===== src/rtl/dram_burst_ctrl.sv =====
// Burst front-end: splits a byte-addressed client burst into 8-lane DRAM beats,
// paces write turnaround and read latency, and returns read beats under valid/ready.
//
// state   | meaning
// --------+-----------------------------------------------------------
// IDLE    | waiting for a request, req_ready high
// ISSUE   | drive one beat onto the DRAM lanes (write waits for wr_valid)
// WAIT_RD | read issued, waiting for dram_valid or timeout
// WAIT_WR | write issued, waiting out DRAM turnaround
// RESP    | read beat presented to client until accepted
// DONE    | one-cycle done (and err on timeout) pulse
module dram_burst_ctrl #(
   parameter int WR_TURNAROUND = 22,
   parameter int RD_TIMEOUT    = 64,
   parameter int LEN_W         = 16
) (
   input  logic             clk,
   input  logic             reset,
   input  logic             req_valid,
   output logic             req_ready,
   input  logic             req_rdwr,
   input  logic [63:0]      req_addr,
   input  logic [LEN_W-1:0] req_len,
   input  logic             wr_valid,
   output logic             wr_ready,
   input  logic [63:0]      wr_data,
   output logic             rsp_valid,
   input  logic             rsp_ready,
   output logic [63:0]      rsp_data,
   output logic [7:0]       rsp_keep,
   output logic             rsp_last,
   output logic             done,
   output logic             err,
   output logic [7:0]       dram_en,
   output logic             dram_rdwr,
   output logic [63:0]      dram_data_in,
   output logic [511:0]     dram_addr,
   input  logic [63:0]      dram_data_out,
   input  logic [7:0]       dram_valid
);

   localparam logic [2:0] S_IDLE    = 3'd0;
   localparam logic [2:0] S_ISSUE   = 3'd1;
   localparam logic [2:0] S_WAIT_RD = 3'd2;
   localparam logic [2:0] S_WAIT_WR = 3'd3;
   localparam logic [2:0] S_RESP    = 3'd4;
   localparam logic [2:0] S_DONE    = 3'd5;

   localparam int TMR_MAX = (WR_TURNAROUND > RD_TIMEOUT) ? WR_TURNAROUND : RD_TIMEOUT;
   localparam int TMR_W   = $clog2(TMR_MAX + 1);
   // Timers are loaded in the issue cycle and expire at zero, so load N-2.
   localparam logic [TMR_W-1:0] WR_LOAD = TMR_W'(WR_TURNAROUND - 2);
   localparam logic [TMR_W-1:0] RD_LOAD = TMR_W'(RD_TIMEOUT - 2);

   logic [2:0]       state;
   logic             live_q;
   logic             rdwr_q;
   logic             err_q;
   logic [63:0]      beat_addr;
   logic [LEN_W-1:0] remaining;
   logic [TMR_W-1:0] timer;
   logic             rdwr_hold;
   logic [63:0]      data_hold;
   logic [511:0]     addr_hold;

   logic [7:0]       mask;
   logic [511:0]     lane_addr;
   logic [LEN_W-1:0] beat_n;
   logic             last_beat;
   logic             issue;

   always_comb begin
      mask      = '0;
      lane_addr = '0;
      for (int i = 0; i < 8; i++) begin
         mask[i] = remaining > LEN_W'(i);
         lane_addr[64*i +: 64] = mask[i] ? beat_addr + 64'(i) : 64'h0;
      end
      last_beat = remaining <= LEN_W'(8);
      beat_n    = last_beat ? remaining : LEN_W'(8);
   end

   assign issue        = (state == S_ISSUE) && (rdwr_q || wr_valid);
   assign req_ready    = (state == S_IDLE) && live_q;
   assign wr_ready     = (state == S_ISSUE) && !rdwr_q;
   assign rsp_valid    = (state == S_RESP);
   assign rsp_last     = (state == S_RESP) && last_beat;
   assign done         = (state == S_DONE);
   assign err          = (state == S_DONE) && err_q;
   assign dram_en      = issue ? mask : 8'h0;
   assign dram_rdwr    = issue ? rdwr_q : rdwr_hold;
   assign dram_addr    = issue ? lane_addr : addr_hold;
   assign dram_data_in = (issue && !rdwr_q) ? wr_data : data_hold;

   always_ff @(posedge clk or negedge reset) begin
      if (!reset) begin
         state     <= S_IDLE;
         live_q    <= 1'b0;
         rdwr_q    <= 1'b0;
         err_q     <= 1'b0;
         beat_addr <= '0;
         remaining <= '0;
         timer     <= '0;
         rdwr_hold <= 1'b0;
         data_hold <= '0;
         addr_hold <= '0;
         rsp_data  <= '0;
         rsp_keep  <= '0;
      end else begin
         live_q <= 1'b1;
         case (state)
            S_IDLE: begin
               if (req_valid && live_q) begin
                  rdwr_q    <= req_rdwr;
                  beat_addr <= req_addr;
                  remaining <= req_len;
                  err_q     <= 1'b0;
                  state     <= (req_len == '0) ? S_DONE : S_ISSUE;
               end
            end
            S_ISSUE: begin
               if (issue) begin
                  rdwr_hold <= rdwr_q;
                  addr_hold <= lane_addr;
                  if (!rdwr_q) data_hold <= wr_data;
                  timer <= rdwr_q ? RD_LOAD : WR_LOAD;
                  state <= rdwr_q ? S_WAIT_RD : S_WAIT_WR;
               end
            end
            S_WAIT_RD: begin
               if (dram_valid != 8'h0) begin
                  rsp_data <= dram_data_out;
                  rsp_keep <= mask;
                  state    <= S_RESP;
               end else if (timer == '0) begin
                  err_q <= 1'b1;
                  state <= S_DONE;
               end else begin
                  timer <= timer - 1'b1;
               end
            end
            S_WAIT_WR: begin
               if (timer == '0) begin
                  beat_addr <= beat_addr + 64'd8;
                  remaining <= remaining - beat_n;
                  state     <= last_beat ? S_DONE : S_ISSUE;
               end else begin
                  timer <= timer - 1'b1;
               end
            end
            S_RESP: begin
               if (rsp_ready) begin
                  beat_addr <= beat_addr + 64'd8;
                  remaining <= remaining - beat_n;
                  state     <= last_beat ? S_DONE : S_ISSUE;
               end
            end
            S_DONE:  state <= S_IDLE;
            default: state <= S_IDLE;
         endcase
      end
   end

endmodule

===== config.mk =====
export PLATFORM = ihp-sg13g2
export DESIGN_NAME = dram_burst_ctrl
export DESIGN_NICKNAME = d
export VERILOG_FILES = /design/src/rtl/dram_burst_ctrl.sv
export SDC_FILE = /design/constraint.sdc
export NUM_CORES = 2
export LEC_CHECK = 0
export BUFFER_PORTS_ARGS = -buffer_cell sg13g2_buf_2
export CORE_UTILIZATION = 62
export CTS_BUF_LIST = sg13g2_buf_8
export CTS_CLUSTER_SIZE = 4
export DETAILED_ROUTE_END_ITERATION = 6
export HOLD_SLACK_MARGIN = 0.05
export PLACE_DENSITY = 0.95
export SYNTH_ARGS = -nofsm -noshare
export SYNTH_HDL_FRONTEND = slang
export SYNTH_SLANG_ARGS = --single-unit

===== constraint.sdc =====
create_clock -name clk -period 4.2 [get_ports clk]
set_input_delay 0.21 -clock clk [delete_from_list [all_inputs] [get_ports clk]]
set_output_delay 0.21 -clock clk [all_outputs]
set_load 0.005 [all_outputs]

==> impl_metrics.toml <==
[drt]
wl_per_cell_microns = 49.1
dr.pass1.iters = 7
via_per_inst = 8.01
vias = 48511
wl_microns = 298000
drc_errors = 20
drt_iter0_markers = 7534
ant_nets = 0

[power]
p_leak_uw = 2.77
p_int_uw = 20700
vdd_drop_max_uv = 9170
power_density_nw_per_um2 = 328
p_clk_share_pct = 22.5
p_sw_uw = 9370
power_frac_comb_pct = 30.8
power_frac_seq_pct = 46.7
sw_frac_of_total_pct = 31.1

[sta]
min_period_ns = 3.89
worstMarginPinSlew_ns = 0.900
max_freq_ghz = 0.257
drv_slew = 0
tns_ns = 0
period_share_pct = 92.6
finalHoldViolCount = 0
max_slew_margin_pct = 64.1
finalSetupViolations = 0
rsz0062_at_grt = "no"
drv_fanout = 1
clock_skew_ns = 0.0369
finalWorstSetupSlack_ns = 0.312

[synth]
synth_cell_types = 37
netlist_area_sq_um = 76400
ys_warn_count = 1
syn_nets = 4873
synthesis.instances = 4651
seq_area_frac_synth_pct = 47.6
ys_ff_latch = 742
synth_top_flop_cell = "dfrbpq_1"
syn_area_per_cell_sq_um = 16.4

[global_route]
grt_pass1_wl_microns = 407000
grt_pass1_vias = 44241
grt.total_usage_pct = 24.8
grt_antenna_before_repair = 1
grt_max_degree = 17
overflow = 0

[clocking]
cts_setup_buffers = 0
clkTransAtPathRegs_ns = 0.02
h-tree-depth = 5
tritoncts = "built"
numCtsBuffers = 235
clock_path_buffers = 4
clk_latency_ns = 0.49
cts_resized = 0
cts_root_buffer = "buf_8"
cts_hold_buffers = 206
cts_num_sinks = 742

[worst_setup_path]
crit_path_end_kind = "output pin"
cp.required_ns = 3.99
crit_arrival_ns = 3.68
cp_max_fo = 8
crit_type = "reg2out"
start_kind = "flip-flop"

[status]
status = "finished with violations"
violations = "design-rule violations, max-fanout violations"

[hold_path]
min_path_type = "in2reg"

[final_layout]
num-fill-cells = 4358
final_cell_mix = "o21ai_1 (989), buf_2 (888), dfrbpq_1 (742)"
layout.nets = 6273
drive_gt1_share_pct = 19.3
final_common_cell = "o21ai_1"
area_growth_pct = 20.0

[floorplan]
rows = 92
coreArea_sq_um = 122000
die_y_microns = 386
taps = 0
io_pins = 885
floorplan.die_area_sq_um = 149000
die_w_microns = 386
start_util_pct = 62.7

[place]
portBuffers = 884
post-dp-hpwl_microns = 210000
dp_slack_ns = 1.20
gp_congestion = 0.666

[job]
cap_violations = 0
cell usage after synthesis, types with 12 or more instances:
| cell | instances | area share, % |
|---|---|---|
| nand4_1 | 85 | 1.2 |
| nor3_2 | 12 | 0.26 |
| or2_1 | 13 | 0.15 |
| and2_1 | 98 | 1.2 |
| nor2_1 | 229 | 2.2 |
| nor3_1 | 136 | 1.6 |
| and4_1 | 19 | 0.36 |
| buf_1 | 192 | 1.8 |
| nand2b_1 | 27 | 0.32 |
| nand2_1 | 593 | 5.6 |
| inv_1 | 61 | 0.43 |
| nor2b_1 | 16 | 0.19 |
| or4_1 | 12 | 0.23 |
| nor4_2 | 13 | 0.37 |
| buf_8 | 43 | 1.3 |
| buf_2 | 223 | 2.6 |
| buf_4 | 100 | 1.9 |
| a22oi_1 | 52 | 0.74 |
| mux2_1 | 139 | 3.3 |
| xor2_1 | 64 | 1.2 |
| o21ai_1 | 989 | 12 |
| dfrbpq_1 | 742 | 48 |
| a21o_1 | 200 | 3.3 |
| nand3_1 | 86 | 1.0 |
| a21oi_1 | 88 | 1.0 |
| xnor2_1 | 332 | 6.3 |
| nor4_1 | 37 | 0.53 |
| buf_16 | 14 | 0.83 |
cells by family after synthesis:
family                    share of synthesized area [%]
xor gates and xnor gates                           7.52
other                                           0.00950
muxes                                              3.30
AOI/OAI and AO/OA                                  16.9
and+or+nand+nor                                    15.6
DFF                                                47.6
buffers and inverters                              9.03
layer usage:
layer	track usage (%)	vias up	wire [microns]
Metal5	1.29	-	9600
Metal4	10.4	972	58900
Metal3	36.8	5927	119000
Metal2	53.2	22459	110000
Metal1	-	19153	-
stage by stage:
step | power, uW | hold slack (ns) | instances | instance area (sq um) | utilization, %
after floorplan | 18000 | 0.260 | 4651 | 76400 | -
after global placement | 21900 | 0.272 | 5606 | 82600 | 67.8
after detailed placement | 22300 | 0.277 | 5606 | 82600 | 67.8
after CTS | 29200 | 0.0540 | 6054 | 91600 | 75.2
after global routing | 30800 | 0.0655 | 6057 | 91700 | 75.2
final | 30100 | 0.108 | 6057 | 91700 | 75.2
layout make-up:
cell class	count	area, sq um	share of cell area (%)
multi-input cells	3270	33200	36.2
flip-flops and latches	742	36300	39.6
inverters	66	379	0.414
clock buffers	241	5680	6.20
diodes	1	5.44	0.00594
tie cells	1	7.26	0.00792
clock inverters	1	7.26	0.00792
repair buffers	1735	16100	17.6
critical path, cell delays in order (launching register included):
cell and delay [ns]:
dfrbpq_1 0.29, buf_1 0.27, nand4_1 0.36, nor3_1 0.51, buf_1 0.24, nand3_1 0.72, nor3_1 0.27, xnor2_1 0.16
o21ai_1 0.20, buf_2 0.14
final timing paths:
path | from | endpoint | slack [ns] | cells after the start
min in group asynchronous | reset | addr_hold[73] | 0.26 | 2
max reg2reg | beat_addr[5] | addr_hold[224] | 1.03 | 8
max | beat_addr[5] | dram_addr[308] | 0.31 | 9
max in group asynchronous | reset | addr_hold[273] | 2.66 | 6
min reg2reg | addr_hold[90] | addr_hold[90] | 0.29 | 2
min | req_addr[28] | beat_addr[28] | 0.11 | 3
power groups by stage:
stage	logic, uW	clock network, uW	registers [uW]
final	9290	6780	14000
after CTS	8750	6490	13900
after floorplan	4400	0	13600
after global routing	9720	6950	14100
after detailed placement	8380	0	14000
after global placement	8060	0	13800
flip-flops by register name (all words and copies together), names as in the netlist:
register / flops
err_q: 1
rdwr_hold: 1
beat_addr: 64
rsp_data: 64
rsp_keep: 8
data_hold: 64
live_q: 1
state: 3
rdwr_q: 1
remaining: 16
addr_hold: 512
timer: 7
No activity file was read; power rests on OpenSTA's default activity.
